--- src/rtl/multi_stepctl.sv ---
// multi_stepctl: multi-channel closed-loop step controller.
// Each channel accepts a signed tick-count move, enables its motor with the
// requested direction and speed, and counts synchronised encoder rising edges
// until the move completes, is aborted, or the encoder stalls.
module multi_stepctl #(
    parameter int                 NCH          = 2,
    parameter int                 CHW          = 1,
    parameter int                 CW           = 16,
    parameter int                 SW           = 16,
    parameter int                 STALL_W      = 24,
    parameter logic [STALL_W-1:0] STALL_CYCLES = 24'd5_000_000
) (
    input  logic              clk,
    input  logic              rst,
    input  logic              cmd_valid,
    output logic              cmd_ready,
    input  logic [CHW-1:0]    cmd_ch,
    input  logic [CW-1:0]     cmd_ticks,
    input  logic [SW-1:0]     cmd_speed,
    input  logic [NCH-1:0]    abort,
    input  logic [NCH-1:0]    encoder,
    output logic [NCH-1:0]    motor_en,
    output logic [NCH-1:0]    dir,
    output logic [NCH*SW-1:0] speed_set,
    output logic [NCH-1:0]    busy,
    output logic [NCH-1:0]    done,
    output logic [NCH-1:0]    stall
);

    typedef enum logic {
        ST_IDLE = 1'b0,
        ST_RUN  = 1'b1
    } state_t;

    // Timer value on which a silent channel is declared stalled.
    localparam logic [STALL_W-1:0] STALL_LAST = STALL_CYCLES - STALL_W'(1);

    // Unsigned magnitude of a two's complement tick count. The most negative
    // value maps onto 2^(CW-1), which still fits in CW unsigned bits.
    function automatic logic [CW-1:0] abs_ticks(input logic signed [CW-1:0] t);
        logic [CW-1:0] u;
        u = t;
        return u[CW-1] ? (~u + CW'(1)) : u;
    endfunction

    logic signed [CW-1:0] ticks_s;
    logic [CW-1:0]        cmd_mag;

    assign ticks_s = cmd_ticks;
    assign cmd_mag = abs_ticks(ticks_s);

    // A command is takeable when it addresses an existing, idle channel.
    always_comb begin
        cmd_ready = 1'b0;
        for (int i = 0; i < NCH; i++) begin
            if (cmd_ch == CHW'(i)) begin
                cmd_ready = !busy[i];
            end
        end
    end

    for (genvar g = 0; g < NCH; g++) begin : g_ch
        state_t              state_q;
        state_t              state_d;
        logic [CW-1:0]       rem_q;
        logic [SW-1:0]       spd_q;
        logic [STALL_W-1:0]  tmr_q;
        logic                sync1_q;
        logic                sync2_q;
        logic                hist_q;
        logic                dir_q;
        logic                done_q;
        logic                stall_q;
        logic                pulse;
        logic                acc;
        logic                fin;
        logic                stall_hit;
        logic                end_move;
        logic                end_stall;

        assign pulse     = sync2_q & ~hist_q;
        assign acc       = cmd_valid && cmd_ready && (cmd_ch == CHW'(g));
        assign fin       = pulse && (rem_q == CW'(1));
        assign stall_hit = (STALL_CYCLES != '0) && (tmr_q == STALL_LAST) && !pulse;

        // State register; reset drops the channel to IDLE immediately.
        always_ff @(posedge clk or posedge rst) begin
            if (rst) begin
                state_q <= ST_IDLE;
            end else begin
                state_q <= state_d;
            end
        end

        // Next state: final pulse beats abort, abort beats stall.
        always_comb begin
            state_d   = state_q;
            end_move  = 1'b0;
            end_stall = 1'b0;
            case (state_q)
                ST_IDLE: begin
                    if (acc && (cmd_mag != '0)) begin
                        state_d = ST_RUN;
                    end
                end
                ST_RUN: begin
                    if (fin || abort[g]) begin
                        state_d  = ST_IDLE;
                        end_move = 1'b1;
                    end else if (stall_hit) begin
                        state_d   = ST_IDLE;
                        end_move  = 1'b1;
                        end_stall = 1'b1;
                    end
                end
                default: state_d = ST_IDLE;
            endcase
        end

        // Encoder synchroniser, move bookkeeping, stall timer and status flags.
        always_ff @(posedge clk or posedge rst) begin
            if (rst) begin
                sync1_q <= 1'b0;
                sync2_q <= 1'b0;
                hist_q  <= 1'b0;
                rem_q   <= '0;
                spd_q   <= '0;
                tmr_q   <= '0;
                dir_q   <= 1'b0;
                done_q  <= 1'b0;
                stall_q <= 1'b0;
            end else begin
                sync1_q <= encoder[g];
                sync2_q <= sync1_q;
                hist_q  <= sync2_q;
                done_q  <= end_move || (acc && (cmd_mag == '0));
                if (acc) begin
                    rem_q   <= cmd_mag;
                    dir_q   <= ticks_s[CW-1];
                    spd_q   <= cmd_speed;
                    stall_q <= 1'b0;
                    tmr_q   <= '0;
                end else if (state_q == ST_RUN) begin
                    if (pulse) begin
                        rem_q <= rem_q - CW'(1);
                        tmr_q <= '0;
                    end else if (tmr_q != '1) begin
                        tmr_q <= tmr_q + STALL_W'(1);
                    end
                    if (end_stall) begin
                        stall_q <= 1'b1;
                    end
                end
            end
        end

        assign motor_en[g]            = (state_q == ST_RUN);
        assign busy[g]                = (state_q == ST_RUN);
        assign dir[g]                 = dir_q;
        assign done[g]                = done_q;
        assign stall[g]               = stall_q;
        assign speed_set[g*SW +: SW]  = (state_q == ST_RUN) ? spd_q : '0;
    end

endmodule

--- config.mk ---
export PLATFORM = ihp-sg13g2
export DESIGN_NAME = multi_stepctl
export DESIGN_NICKNAME = d
export VERILOG_FILES = /design/src/rtl/multi_stepctl.sv
export SDC_FILE = /design/constraint.sdc
export NUM_CORES = 1
export LEC_CHECK = 0
export BUFFER_PORTS_ARGS = -buffer_cell sg13g2_buf_2
export CORE_AREA = 18 18 161 192
export CTS_BUF_LIST = sg13g2_buf_2
export DETAILED_ROUTE_END_ITERATION = 10
export DIE_AREA = 0 0 179 210
export PLACE_DENSITY = 0.83
export SKIP_LAST_GASP = 1
export SYNTH_ARGS = -nofsm -noshare
export SYNTH_HDL_FRONTEND = slang
export SYNTH_SLANG_ARGS = --single-unit
--- constraint.sdc ---
create_clock -name clk -period 4.4 [get_ports clk]
set_input_delay 0.44 -clock clk [delete_from_list [all_inputs] [get_ports clk]]
set_output_delay 0.44 -clock clk [all_outputs]
set_load 0.01 [all_outputs]
--- ihp-sg13g2_excerpts/config.mk ---
# Excerpt of ihp-sg13g2/config.mk
# A value set with ?= is a default, which the design's own settings replace.
export DONT_USE_CELLS += \
sg13g2_lgcp_1 \
sg13g2_sighold \
sg13g2_slgcp_1 \
sg13g2_dfrbp_2
export MIN_ROUTING_LAYER    ?= Metal2
export MAX_ROUTING_LAYER    ?= Metal5
--- ihp-sg13g2_excerpts/tech.lef ---
# Excerpt of ihp-sg13g2/lef/sg13g2_tech.lef
LAYER Metal1
  TYPE ROUTING ;
  DIRECTION HORIZONTAL ;
  PITCH 0.42 ;
  WIDTH 0.16 ;
END Metal1
LAYER Metal2
  TYPE ROUTING ;
  DIRECTION VERTICAL ;
  PITCH 0.48 ;
  WIDTH 0.20 ;
END Metal2
LAYER Metal3
  TYPE ROUTING ;
  DIRECTION HORIZONTAL ;
  PITCH 0.42 ;
  WIDTH 0.20 ;
END Metal3
LAYER Metal4
  TYPE ROUTING ;
  DIRECTION VERTICAL ;
  PITCH 0.48 ;
  WIDTH 0.20 ;
END Metal4
LAYER Metal5
  TYPE ROUTING ;
  DIRECTION HORIZONTAL ;
  PITCH 0.42 ;
  WIDTH 0.20 ;
END Metal5
# Excerpt of ihp-sg13g2/lef/sg13g2_stdcell.lef
SITE CoreSite
  CLASS CORE ;
  SIZE 0.48 BY 3.78 ;
END CoreSite
--- ihp-sg13g2_excerpts/setRC.tcl ---
# Excerpt of ihp-sg13g2/setRC.tcl
# kohm/um and pF/um, for estimates until the routed wires are extracted.
set_layer_rc -layer Metal2 -resistance 2.53519E-03 -capacitance 1.69121E-04
set_layer_rc -layer Metal3 -resistance 1.54329E-03 -capacitance 1.82832E-04
set_layer_rc -layer Metal4 -resistance 6.31424E-04 -capacitance 1.66454E-04
set_layer_rc -layer Metal5 -resistance 6.84051E-04 -capacitance 8.57431E-05
set_wire_rc -signal -resistance 2.07259E-03 -capacitance 1.73072E-04
set_wire_rc -clock -resistance 2.48603E-03 -capacitance 1.44812E-04
--- ihp-sg13g2_excerpts/cells.lib ---
/* An excerpt, not the whole library; the values are those that the flow read. It holds, for a
   selection of cell families, the type with the most instances after synthesis (run 1). It also
   covers part of the worst setup path after synthesis (run 1). Some of that path's arcs have their
   delay table, with only the index points near the path's slews and loads. Of an arc's conditions,
   only those that set its delay on the path are kept. Everything else is left out. */
/* ihp-sg13g2/lib/sg13g2_stdcell_typ_1p20V_25C.lib */
library (sg13g2_stdcell_typ_1p20V_25C) {
  delay_model : table_lookup;
  capacitive_load_unit (1,pf);
  leakage_power_unit : "1pW";
  time_unit : "1ns";
  voltage_unit : "1V";
  input_threshold_pct_fall : 50;
  input_threshold_pct_rise : 50;
  nom_temperature : 25;
  nom_voltage : 1.2;
  output_threshold_pct_fall : 50;
  output_threshold_pct_rise : 50;
  slew_lower_threshold_pct_fall : 20;
  slew_lower_threshold_pct_rise : 20;
  slew_upper_threshold_pct_fall : 80;
  slew_upper_threshold_pct_rise : 80;
  operating_conditions (sg13g2_stdcell_typ_1p20V_25C) {
    process : 1;
    temperature : 25;
    voltage : 1.2;
  }
  lu_table_template (TIMING_DELAY_7x7ds1) {
    variable_1 : input_net_transition;
    variable_2 : total_output_net_capacitance;
  }
  cell (sg13g2_a21o_1) {
    area : 12.7008;
    pin (X) {
      direction : "output";
      function : "((A1*A2)+B1)";
      max_capacitance : 0.3;
      timing () {
        related_pin : "A2";
        timing_sense : positive_unate;
        timing_type : combinational;
        when : "!B1";
        cell_rise (TIMING_DELAY_7x7ds1) {
          index_1 ("0.0186, 0.0966, 0.174");
          index_2 ("0.001, 0.0234");
          values ( \
            "0.0846909, 0.155278", \
            "0.117911, 0.188922", \
            "0.142171, 0.214277" \
          );
        }
      }
    }
    pin (A1) {
      direction : "input";
      capacitance : 0.00271758;
      rise_capacitance : 0.00270998;
      fall_capacitance : 0.00272519;
    }
    pin (A2) {
      direction : "input";
      capacitance : 0.00280734;
      rise_capacitance : 0.00285139;
      fall_capacitance : 0.00276328;
    }
    pin (B1) {
      direction : "input";
      capacitance : 0.00263163;
      rise_capacitance : 0.00269596;
      fall_capacitance : 0.00256731;
    }
  }
  cell (sg13g2_and2_1) {
    area : 9.072;
    cell_leakage_power : 137.61;
    pin (X) {
      direction : "output";
      function : "(A*B)";
      max_capacitance : 0.3;
    }
    pin (A) {
      direction : "input";
      capacitance : 0.00254256;
      rise_capacitance : 0.00254437;
      fall_capacitance : 0.00254074;
    }
    pin (B) {
      direction : "input";
      capacitance : 0.00253612;
      rise_capacitance : 0.0025895;
      fall_capacitance : 0.00248274;
    }
  }
  cell (sg13g2_buf_2) {
    area : 9.072;
    pin (X) {
      direction : "output";
      function : "A";
      max_capacitance : 0.6;
      timing () {
        related_pin : "A";
        timing_sense : positive_unate;
        timing_type : combinational;
        cell_fall (TIMING_DELAY_7x7ds1) {
          index_1 ("0.0186, 0.0966");
          index_2 ("0.001, 0.0468");
          values ( \
            "0.0610477, 0.122568", \
            "0.0973287, 0.160149" \
          );
        }
      }
    }
    pin (A) {
      direction : "input";
      capacitance : 0.00261926;
      rise_capacitance : 0.002663;
      fall_capacitance : 0.00257552;
    }
  }
  cell (sg13g2_dfrbpq_1) {
    area : 48.9888;
    cell_leakage_power : 510.516;
    pin (Q) {
      direction : "output";
      function : "IQ";
      max_capacitance : 0.3;
    }
    pin (CLK) {
      direction : "input";
      capacitance : 0.00276968;
      rise_capacitance : 0.00296935;
      fall_capacitance : 0.00253673;
    }
    pin (D) {
      direction : "input";
      capacitance : 0.00141962;
      rise_capacitance : 0.00140953;
      fall_capacitance : 0.00142972;
    }
    pin (RESET_B) {
      direction : "input";
      capacitance : 0.00508666;
      rise_capacitance : 0.00509659;
      fall_capacitance : 0.00507838;
    }
    ff (IQ,IQN) {
      clear : "RESET_B'";
      clocked_on : "CLK";
      next_state : "D";
    }
  }
  cell (sg13g2_nand2_1) {
    area : 7.2576;
    cell_leakage_power : 81.2456;
    pin (Y) {
      direction : "output";
      function : "!(A*B)";
      max_capacitance : 0.3;
    }
    pin (A) {
      direction : "input";
      capacitance : 0.00288593;
      rise_capacitance : 0.00292764;
      fall_capacitance : 0.00284422;
    }
    pin (B) {
      direction : "input";
      capacitance : 0.00297812;
      rise_capacitance : 0.00309603;
      fall_capacitance : 0.0028602;
    }
  }
  cell (sg13g2_o21ai_1) {
    area : 9.072;
    cell_leakage_power : 126.64;
    pin (Y) {
      direction : "output";
      function : "!((A1+A2)*B1)";
      max_capacitance : 0.3;
      timing () {
        related_pin : "A1";
        timing_sense : negative_unate;
        timing_type : combinational;
        cell_rise (TIMING_DELAY_7x7ds1) {
          index_1 ("0.0186, 0.0966, 0.174");
          index_2 ("0.001, 0.0234");
          values ( \
            "0.0668415, 0.223627", \
            "0.0953483, 0.256032", \
            "0.113884, 0.283765" \
          );
        }
      }
    }
    pin (A1) {
      direction : "input";
      capacitance : 0.00337155;
      rise_capacitance : 0.00346418;
      fall_capacitance : 0.00327892;
    }
    pin (A2) {
      direction : "input";
      capacitance : 0.0033406;
      rise_capacitance : 0.00352754;
      fall_capacitance : 0.00315366;
    }
    pin (B1) {
      direction : "input";
      capacitance : 0.00320963;
      rise_capacitance : 0.00329962;
      fall_capacitance : 0.00311964;
    }
  }
  cell (sg13g2_xnor2_1) {
    area : 14.5152;
    pin (Y) {
      direction : "output";
      function : "!(A^B)";
      max_capacitance : 0.3;
      timing () {
        related_pin : "B";
        timing_sense : positive_unate;
        timing_type : combinational;
        when : "A";
        cell_rise (TIMING_DELAY_7x7ds1) {
          index_1 ("0.0186, 0.0966");
          index_2 ("0.001, 0.0234");
          values ( \
            "0.0680719, 0.134896", \
            "0.100331, 0.168662" \
          );
        }
      }
    }
    pin (A) {
      direction : "input";
      capacitance : 0.00562179;
      rise_capacitance : 0.00565498;
      fall_capacitance : 0.0055886;
    }
    pin (B) {
      direction : "input";
      capacitance : 0.00508831;
      rise_capacitance : 0.00510961;
      fall_capacitance : 0.00506701;
    }
  }
}
; After elaboration in Yosys (flattened, before gate mapping)
; Index checks and enable logic that the tools add are counted.
[word_totals]
regBits = 126
input_bits = 40
out_inout_bits = 43
word_cells = 116
[op_classes]
n_addsub = 5
eq_ne = 6
n_mux = 42
n_bitwise = 8
n_reduce_logical = 35
[ops]
columns = cell, n
row1 = 24-bit 2-to-1 mux, 8
row2 = 16-bit 2-to-1 mux, 9
row3 = "24-bit by 1-bit adder with 24-bit output, second input constant", 2
row4 = "24-bit by 23-bit == test with 1-bit output, second input constant", 2
row5 = "24-bit != test, second input constant", 2
row6 = "16-bit by 1-bit == test with 1-bit output, second input constant", 2
row7 = "16-bit by 1-bit subtractor with 16-bit output, second input constant", 2
row8 = 1-bit 2-to-1 mux, 23
row9 = "16-bit by 1-bit adder with 16-bit output, second input constant", 1
row10 = 16-bit logical NOT, 1
row11 = 16-bit inverter, 1
row12 = 16-bit nonzero test, 1
row13 = 2-bit AND reduction, 6
row14 = 2-bit nonzero test, 6
row15 = 1-bit logical AND, 11
row16 = 3-bit nonzero test, 2
row17 = 1-bit inverter, 5
row18 = 1-bit logical NOT, 4
row19 = 1-bit logical OR, 4
row20 = 1-bit one-hot mux with 2 select lines, 2
row21 = 1-bit AND, 2

; Logic depth before layout (Yosys ltp)
; Gate-level depths: netlist (run 1).
[depth]
ltp_word = 10
depth_mapped = 9
ltp_nobuf = 5

; Worst setup path after synthesis (run 1)
; Ideal clock, no wire load.
[synth_path]
path_type = input to register
start = in cmd_ticks[0]
end = reg g_ch[1].rem_q[13]
setup_time_ps = 117
arrival_time_ps = 1272
required_ps = 4283
slack_ps = 3011
path_stages = 7
n_path_buf = 2
cell_sequence = buf_2 nor4_2 nand3_1 buf_2 o21ai_1 xnor2_1 a21o_1
[synth_via]
elab_chain_cells = 4
[synth_rtl]
columns = element, line
row1 = start: declaration, 18  ; input logic [CW-1:0] cmd_ticks,
row2 = 16-bit inverter, 43  ; return u[CW-1] ? (~u + CW'(1)) : u;
row3 = 16-bit by 1-bit adder with 16-bit output, 43
row4 = 16-bit 2-to-1 mux, 43
row5 = 16-bit 2-to-1 mux, 137  ; if (acc) begin
row6 = end signal: assignment, 138  ; rem_q <= cmd_mag;
row7 = end signal: assignment, 145  ; rem_q <= rem_q - CW'(1);
row8 = end: declaration, 65  ; logic [CW-1:0] rem_q;
; No other way between the ends.
; A chain may end at the register's enable or synchronous reset.

; Worst setup path after layout (run 1)
[layout_path]
start = reg g_ch[0].tmr_q[5]
end = reg g_ch[0].tmr_q[13]
[layout_via]
elab_chain_cells = 5
elab_cells_between_ends = 8
cone_classes = add/sub (1) / eq/ne (1) / mux (4) / reduce/logical (2)
[layout_rtl]
columns = element, line
row1 = start: declaration, 67  ; logic [STALL_W-1:0] tmr_q;
row2 = start signal: assignment, 148  ; tmr_q <= tmr_q + STALL_W'(1);
row3 = 24-bit by 1-bit adder with 24-bit output, 148
row4 = 24-bit 2-to-1 mux, 147  ; end else if (tmr_q != '1) begin
row5 = 24-bit 2-to-1 mux, 144  ; if (pulse) begin
row6 = 24-bit 2-to-1 mux, 143  ; end else if (state_q == ST_RUN) begin
row7 = 24-bit 2-to-1 mux, 137
; Several ways; a longest one is shown, not always the timed one. The select of a mux whose other input is x is not followed.

; Cells and area after synthesis (run 1), for the excerpt's cell types
[synth_cells_by_type]
columns = cell_type, n, total_area_um2
row1 = dfrbpq_1, 126, 6172.6
row2 = o21ai_1, 68, 616.9
row3 = nand2_1, 57, 413.7
row4 = and2_1, 55, 499.0
row5 = buf_2, 20, 181.4
row6 = a21o_1, 19, 241.3
row7 = xnor2_1, 17, 246.8
row8 = types not in the excerpt (27), 439, 4765.9
row9 = all cells, 801, 13137.6

; Slew, load and delay along the worst setup path after synthesis (run 1)
; Ideal clock, no wire load.
[synth_launch]
path_type = input to register
input_arrival_ns = 0.4400
[synth_path_arcs]
columns = cell_type, pins, edge_in_out, in_slew_ns, fanout, load_cap_pF, arc_delay_ns
row1 = buf_2, A to X, fall to fall, 0.0000, 7, 0.0235, 0.0824
row2 = nor4_2, A to Y, fall to rise, 0.0478, 5, 0.0148, 0.2037
row3 = nand3_1, A to Y, rise to fall, 0.1843, 1, 0.0026, 0.0990
row4 = buf_2, A to X, fall to fall, 0.0746, 6, 0.0212, 0.1147
row5 = o21ai_1, A1 to Y, fall to rise, 0.0464, 1, 0.0051, 0.1060
row6 = xnor2_1, B to Y, rise to rise, 0.0886, 2, 0.0057, 0.1112
row7 = a21o_1, A2 to X, rise to rise, 0.0867, 1, 0.0014, 0.1150
[synth_capture]
arrival_time_ns = 1.2721
required_ns = 4.2832
slack_ns = 3.0111

==> reports/qor.csv, run 1 <==
stage;metric;value;unit
cts;cts-hold-fix-buffers;0;
power_and_ir_drop;powerDensity;200.4;nW/um2
drt;wirelength;23.79;mm
timing;hold_viol_final;0;
setup_path;arrival;2.01;ns
timing;rsz0062_at_grt;no;
run_status;violations;max-fanout violations;
setup_path;path_buf_inv;2;
timing;fin_crit;1.725;ns
global_route;grt_max_degree;17;
global_route;grt_pass1_wl;37.55;mm
setup_path;cp_slowest_cell;and4_1;
setup_path;cp_num_cells;7;
setup_path;end_kind;register;
global_route;grt_pass1_vias;5971;
hold_path;whs_path_depth;1;
synthesis;synth_warnings;1;
cts;cts_tree;built;
drt;drc_errors;0;
setup_path;r2r_cells;7;
setup_path;rrSetupSlack;2.68;ns
timing;fin_tns_setup;0;ns
floorplanning;nWellTaps;0;
floorplanning;io_pins;83;
timing;setup_viol;0;
synthesis;syn-num-nets;841;
global_route;grt.overflow.total;0;
global_route;grt_antenna_before_repair;0;
setup_path;cp_top_family;simple AND/OR/NAND/NOR gates;
placed_design;dpl.hpwl;18.36;mm
layout;drive_above_1_share;15.61;%
timing;fanout_violations;1;
run_status;outcome;finished with violations;
power_and_ir_drop;leakagePower;701.5;nW
placed_design;gp_congestion;0.5405;
timing;finClkSkew;0.02381;ns
power_and_ir_drop;irDropWorstVdd;3.584;mV
timing;tightestPinTransition;0.3959;ns
synthesis;synth_area;13140;um2
cts;numCtsBuffers;49;
setup_path;start_kind;register;
cts;clock-sinks;126;
setup_path;crit_top_cell;buf_1;
synthesis;ys_types;34;
synthesis;synth-main-ff-cell;dfrbpq_1;
setup_path;crit_type;register to register;
cts;cts_setup_buffers;0;
cts;cts_resized;0;
synthesis;synth_cells;801;
flow_run;drv_cap;0;
layout;synthToLayoutAreaGrowth;6.629;%
drt;drtIter0Drc;355;
setup_path;cp_max_fo;8;
floorplanning;std_cell_rows;45;
hold_path;min_path_type;input port to register;
placed_design;port_buffers;82;
floorplanning;die_h;210;um
cts;cts_root_buffer;buf_2;
synthesis;synth_area_per_cell;16.40;um2
setup_path;cp_cell_sequence;nand3_1 > nor4_1 > buf_1 > and4_1 > buf_1 > or2_2 > a21o_1;
cts;htree_levels;5;
cts;clkLatencyLatePin;0.42;ns
floorplanning;die_x;179;um
layout;final_cell_mix;131 x buf_2, 126 x dfrbpq_1, 68 x o21ai_1, 57 x nand2_1, 55 x and2_1;
drt;via_per_inst;6.603;
layout;nets;956;
timing;timing.hold.ws;0.1141;ns
global_route;grt_use_total;8.468;%
timing;slew_headroom;84.21;%
timing;fmax;0.5799;GHz
layout;layout_commonest_cell;buf_2;
timing;timing.final.crit_share;39.19;%
setup_path;max_stage_delay;0.27;ns
synthesis;seq_area_frac_synth;46.98;%
setup_path;required;4.68;ns
floorplanning;die_area;37590;um2
timing;slew_viol_final;0;
floorplanning;core;24250;um2
cts;clk_path_buf_depth;3;
layout;n_antenna_cell;0;
cts;clkTransAtPathRegs;0.05;ns
drt;wl_per_cell;25.97;um
drt;vias;6048;
drt;drt_pass1_iterations;4;
floorplanning;initial_core_util;54.18;%
synthesis;ys_ff_latch;126;
drt;ant_nets;0;
## cells in the mapped netlist (all sizes together) (6+ instances only)
cell	instances	share of area, %
a21o	19	1.8
nand2b	9	0.62
or3	11	1.1
and4	9	0.99
o21ai	68	4.7
nand3b	8	0.77
inv	29	1.2
a21oi	47	3.3
xnor2	17	1.9
nor2	48	2.7
nand4	25	2.1
mux2	46	6.4
dfrbpq	126	47
and2	55	3.8
or2	10	0.72
nor2b	10	0.69
and3	6	0.58
a22oi	13	1.1
nor3	32	2.3
xor2	15	1.7
nand3	37	2.6
or4	11	1.2
nand2	57	3.1
nor4	21	2.2
buf	70	5.4
## power breakdown
part | total (W) | switching (W) | internal (W)
Combinational | 0.000388 | 0.000200 | 0.000188
Sequential | 0.00192 | 0.000115 | 0.00180
Clock | 0.000503 | 0.000284 | 0.000219
Total | 0.00281 | 0.000599 | 0.00221
## sequential cells by signal (all words and copies together) (netlist names)
name	count
g_ch.state_q	2
g_ch.stall_q	2
g_ch.spd_q	32
g_ch.tmr_q	48
g_ch.rem_q	32
g_ch.sync2_q	2
g_ch.dir_q	2
g_ch.done_q	2
g_ch.sync1_q	2
g_ch.hist_q	2
## layer usage
layer / up-vias / wire length [um] / track usage (%)
Metal2: 2753 / 13700 / 23.03
Metal5: - / 0 / 0
Metal3: 179 / 9296 / 11.87
Metal4: 0 / 794 / 0.01161
Metal1: 3116 / - / -
## cells by family after synthesis
group,synth area share (%)
and+or+nand+nor,25.40
xor gates and xnor gates,3.536
DFF,46.98
muxes,6.353
buffers and inverters,6.574
AOI/OAI and AO/OA,11.16
## final timing paths
kind	from	endpoint
max in group asynchronous	rst	g_ch[1].spd_q[9]
max	g_ch[0].tmr_q[5]	g_ch[0].tmr_q[13]
min reg2reg	g_ch[1].sync1_q	g_ch[1].sync2_q
max reg2reg	g_ch[0].tmr_q[5]	g_ch[0].tmr_q[13]
min in group asynchronous	rst	g_ch[0].tmr_q[4]
min	encoder[1]	g_ch[1].sync1_q
## metrics by stage
| step | setup WS, ns | util, % | std cells | power, W | area, um2 |
|---|---|---|---|---|---|
| CTS | 2.695 | 57.77 | 916 | 0.002809 | 14010 |
| floorplan | 1.597 | - | 801 | 0.002210 | 13140 |
| global route | 2.528 | 57.77 | 916 | 0.002916 | 14010 |
| global placement | 2.584 | 55.89 | 865 | 0.002306 | 13550 |
| finish | 2.675 | 57.77 | 916 | 0.002807 | 14010 |
| detailed placement | 2.510 | 55.89 | 865 | 0.002322 | 13550 |
## layout make-up
type,instances,area (um2)
repair buffers,134,1121
inverters,29,157.9
multi-input cells,576,6102
clock buffers,49,444.5
clock inverters,2,10.89
fillers,1326,10240
flip-flops and latches,126,6173
## worst reg2reg max path, delay by kind of cell, from the launching register on
kind / cells / stage delay (ns)
simple gates: 4 / 0.83
compound gates: 1 / 0.11
flops: 1 / 0.26
buf+inv: 2 / 0.40
No activity file was read; power rests on OpenSTA's default activity.
==> run 2: changes to the inputs <==
==> constraint.sdc (replaced) <==
create_clock -name clk -period 1.7 [get_ports clk]
set_input_delay 0.17 -clock clk [delete_from_list [all_inputs] [get_ports clk]]
set_output_delay 0.17 -clock clk [all_outputs]
set_load 0.01 [all_outputs]
==> run 2 against run 1 <==
The flow still finishes with violations (max-fanout violations). Clock-buffer cell count did not move. Design area grew 3.5%. Worst hold slack lost 0.061 ns. Combinational power rose to 2.8 times the previous value. Critical path depth is 2 lower. Clock skew decreased by 0.0023 ns. Via count increased by 6.2%. Sequential power rose to 2.6 times the previous value.
==> reports/qor.csv, run 2 (synthesis gave the netlist of run 1 again) <==
stage;metric;value;unit;change
cts;clkLatencyLatePin;0.42;ns;about the same
timing;slew_headroom;83.59;%;-0.62 points
drt;top_layer;Metal4;;
floorplanning;io_pins;83;;unchanged
power_and_ir_drop;powerDensity;508.1;nW/um2;+150%
layout;synthToLayoutAreaGrowth;10.34;%;
layout;final_cell_mix;137 x buf_2, 126 x dfrbpq_1, 68 x o21ai_1, 62 x buf_1, 57 x nand2_1;;
layout;fin_cells;954;;+4.1%
run_status;outcome;finished with violations;;
setup_path;startpoint;g_ch[1].state_q;;
layout;largest_register_ffs;48;;unchanged
cts;clock-sinks;126;;unchanged
timing;rsz0062_at_grt;no;;
drt;drc_errors;0;;unchanged
placed_design;gp_congestion;0.5419;;+0.26%
global_route;grt_antenna_before_repair;0;;unchanged
floorplanning;std_cell_rows;45;;unchanged
global_route;grt.overflow.total;0;;unchanged
cts;cts_tree;built;;
run_status;violations;max-fanout violations;;
drt;via_per_inst;6.734;;+2.0%
setup_path;required;1.53;ns;-3.15 ns
flow_run;drv_cap;0;;unchanged
floorplanning;die_x;179;um;unchanged
global_route;grt_use_total;9.212;%;+0.74 points
setup_path;start_kind;register;;
drt;wl_per_cell;26.98;um;+3.9%
drt;drt_pass1_iterations;4;;unchanged
power_and_ir_drop;power.internal;0.005749;W;+160%
cts;cts_root_buffer;buf_2;;
power_and_ir_drop;power_frac_comb;14.7;%;+0.9 points
global_route;grt_max_degree;17;;unchanged
power_and_ir_drop;leakagePower;691.2;nW;-1.5%
timing;timing.final.crit_share;90.37;%;
timing;finClkSkew;0.02154;ns;-0.002269 ns
timing;slew_viol_final;0;;unchanged
power_and_ir_drop;power.total;0.007366;W;+160%
drt;routed-wl-metal4;1.315;mm;+66%
layout;n_antenna_cell;0;;unchanged
placed_design;dpl.hpwl;19.08;mm;+3.9%
placed_design;port_buffers;82;;unchanged
layout;largest-register;g_ch.tmr_q;;
timing;fin_crit;1.536;ns;
global_route;grt_pass1_wl;40.52;mm;+7.9%
floorplanning;nWellTaps;0;;unchanged
floorplanning;core;24250;um2;unchanged
power_and_ir_drop;power_switching;0.001616;W;+170%
floorplanning;initial_core_util;54.18;%;unchanged
drt;ant_nets;0;;unchanged
setup_path;crit_type;register to primary output;;
cts;numCtsBuffers;49;;unchanged
setup_path;r2r-start;g_ch[1].tmr_q[8];;
layout;reg.largest.list;g_ch.tmr_q: 48 flops, g_ch.rem_q: 32 flops, g_ch.spd_q: 32 flops;;
drt;wl_metal2;14.42;mm;+5.2%
placed_design;place_inst;881;;+1.8%
layout;layout_commonest_cell;buf_2;;
setup_path;end_kind;primary output;;
timing;timing.hold.ws;0.05286;ns;-0.06120 ns
drt;drtIter0Drc;423;;+19%
hold_path;min-delay-start;cmd_ticks[10];;
drt;dr_wl_metal3;10.01;mm;+7.7%
cts;cts_setup_buffers;0;;unchanged
timing;fin_tns_setup;0;ns;unchanged
drt;wirelength;25.74;mm;+8.2%
timing;fanout_violations;1;;unchanged
cts;clk_path_buf_depth;3;;unchanged
power_and_ir_drop;p_seq_share;67.3;%;-0.9 points
timing;setup_viol;0;;unchanged
global_route;grt_pass1_vias;6171;;+3.3%
drt;vias;6424;;+6.2%
cts;htree_levels;5;;unchanged
setup_path;arrival;1.37;ns;-0.64 ns
timing;tightestPinTransition;0.4114;ns;+0.01550 ns
layout;drive_above_1_share;15.72;%;+0.11 points
power_and_ir_drop;irDropWorstVdd;6.802;mV;+90%
layout;nets;994;;+4.0%
power_and_ir_drop;netSwitchingFraction;21.93;%;+0.60 points
timing;hold_viol_final;0;;unchanged
floorplanning;die_h;210;um;unchanged
hold_path;min_path_type;input port to register;;
power_and_ir_drop;clkPwrFrac;18.1;%;+0.2 points
floorplanning;die_area;37590;um2;unchanged
cts;clkTransAtPathRegs;0.06;ns;about the same
setup_path;cp_max_fo;7;;-1
timing;fmax;0.6509;GHz;
-- run 2: cell types whose count changed in the layout (fill, tap and decap cells not counted) --
cell	before	now
buf_1	52	62
buf_2	131	137
dlygate4sd3_1	0	22
inv_1	31	30
inv_2	0	1
-- run 2: path summary, 6_finish.rpt --
| path | end | slack (ns) | depth (start not counted) |
|---|---|---|---|
| setup / recovery | speed_set[30] | 0.16 | 5 |
| min in group asynchronous | g_ch[0].tmr_q[11] | 0.20 | 3 |
| setup reg to reg | g_ch[1].tmr_q[19] | 0.19 | 5 |
| max in group asynchronous | g_ch[0].rem_q[15] | 1.14 | 4 |
| hold reg to reg | g_ch[1].sync2_q | 0.20 | 0 |
| hold / removal | g_ch[0].rem_q[10] | 0.05 | 3 |
-- run 2: metrics by stage --
stage,util [%],cell area (um2),setup WS (ns)
after detailed placement,56.42,13680,0.2181
after floorplan,-,13140,0.2181
after global placement,56.42,13680,0.2628
after global routing,59.78,14500,0.01339
after CTS,59.71,14480,0.09899
final,59.78,14500,0.1636
-- run 2: critical path, cell delays in order, from the launching register on --
cell and delay [ns]:
dfrbpq_1 0.22, buf_1 0.17, buf_1 0.19, buf_1 0.17
and2_1 0.12, buf_2 0.09
-- run 2: routing by layer --
| layer | vias to the layer above | track usage, % |
|---|---|---|
| Metal5 | - | 0 |
| Metal4 | 0 | 0.1626 |
| Metal3 | 228 | 12.76 |
| Metal2 | 3010 | 25.09 |
| Metal1 | 3186 | - |
-- run 2: power by group through the flow --
| stage | combinational, W | clock [W] | sequential (W) |
|---|---|---|---|
| after floorplan | 0.000807 | 0 | 0.00490 |
| after global placement | 0.00101 | 0 | 0.00498 |
| after detailed placement | 0.00103 | 0 | 0.00500 |
| after CTS | 0.00107 | 0.00133 | 0.00495 |
| after global routing | 0.00118 | 0.00148 | 0.00500 |
| final | 0.00108 | 0.00133 | 0.00495 |
-- run 2: layout make-up --
class,instances,area (um2)
Inverter,29,159.7
Fill cell,1246,9752
Multi-Input combinational cell,576,6102
Timing Repair Buffer,172,1608
Clock inverter,2,10.89
Clock buffer,49,444.5
Sequential cell,126,6173
-- run 2: repair_timing --
item / in CTS / in global routing
setup endpoints to repair: 0 / 7
gates resized for setup: 0 / 1
endpoints found under the hold margin: 37 / 1
hold buffers: 21 / 1
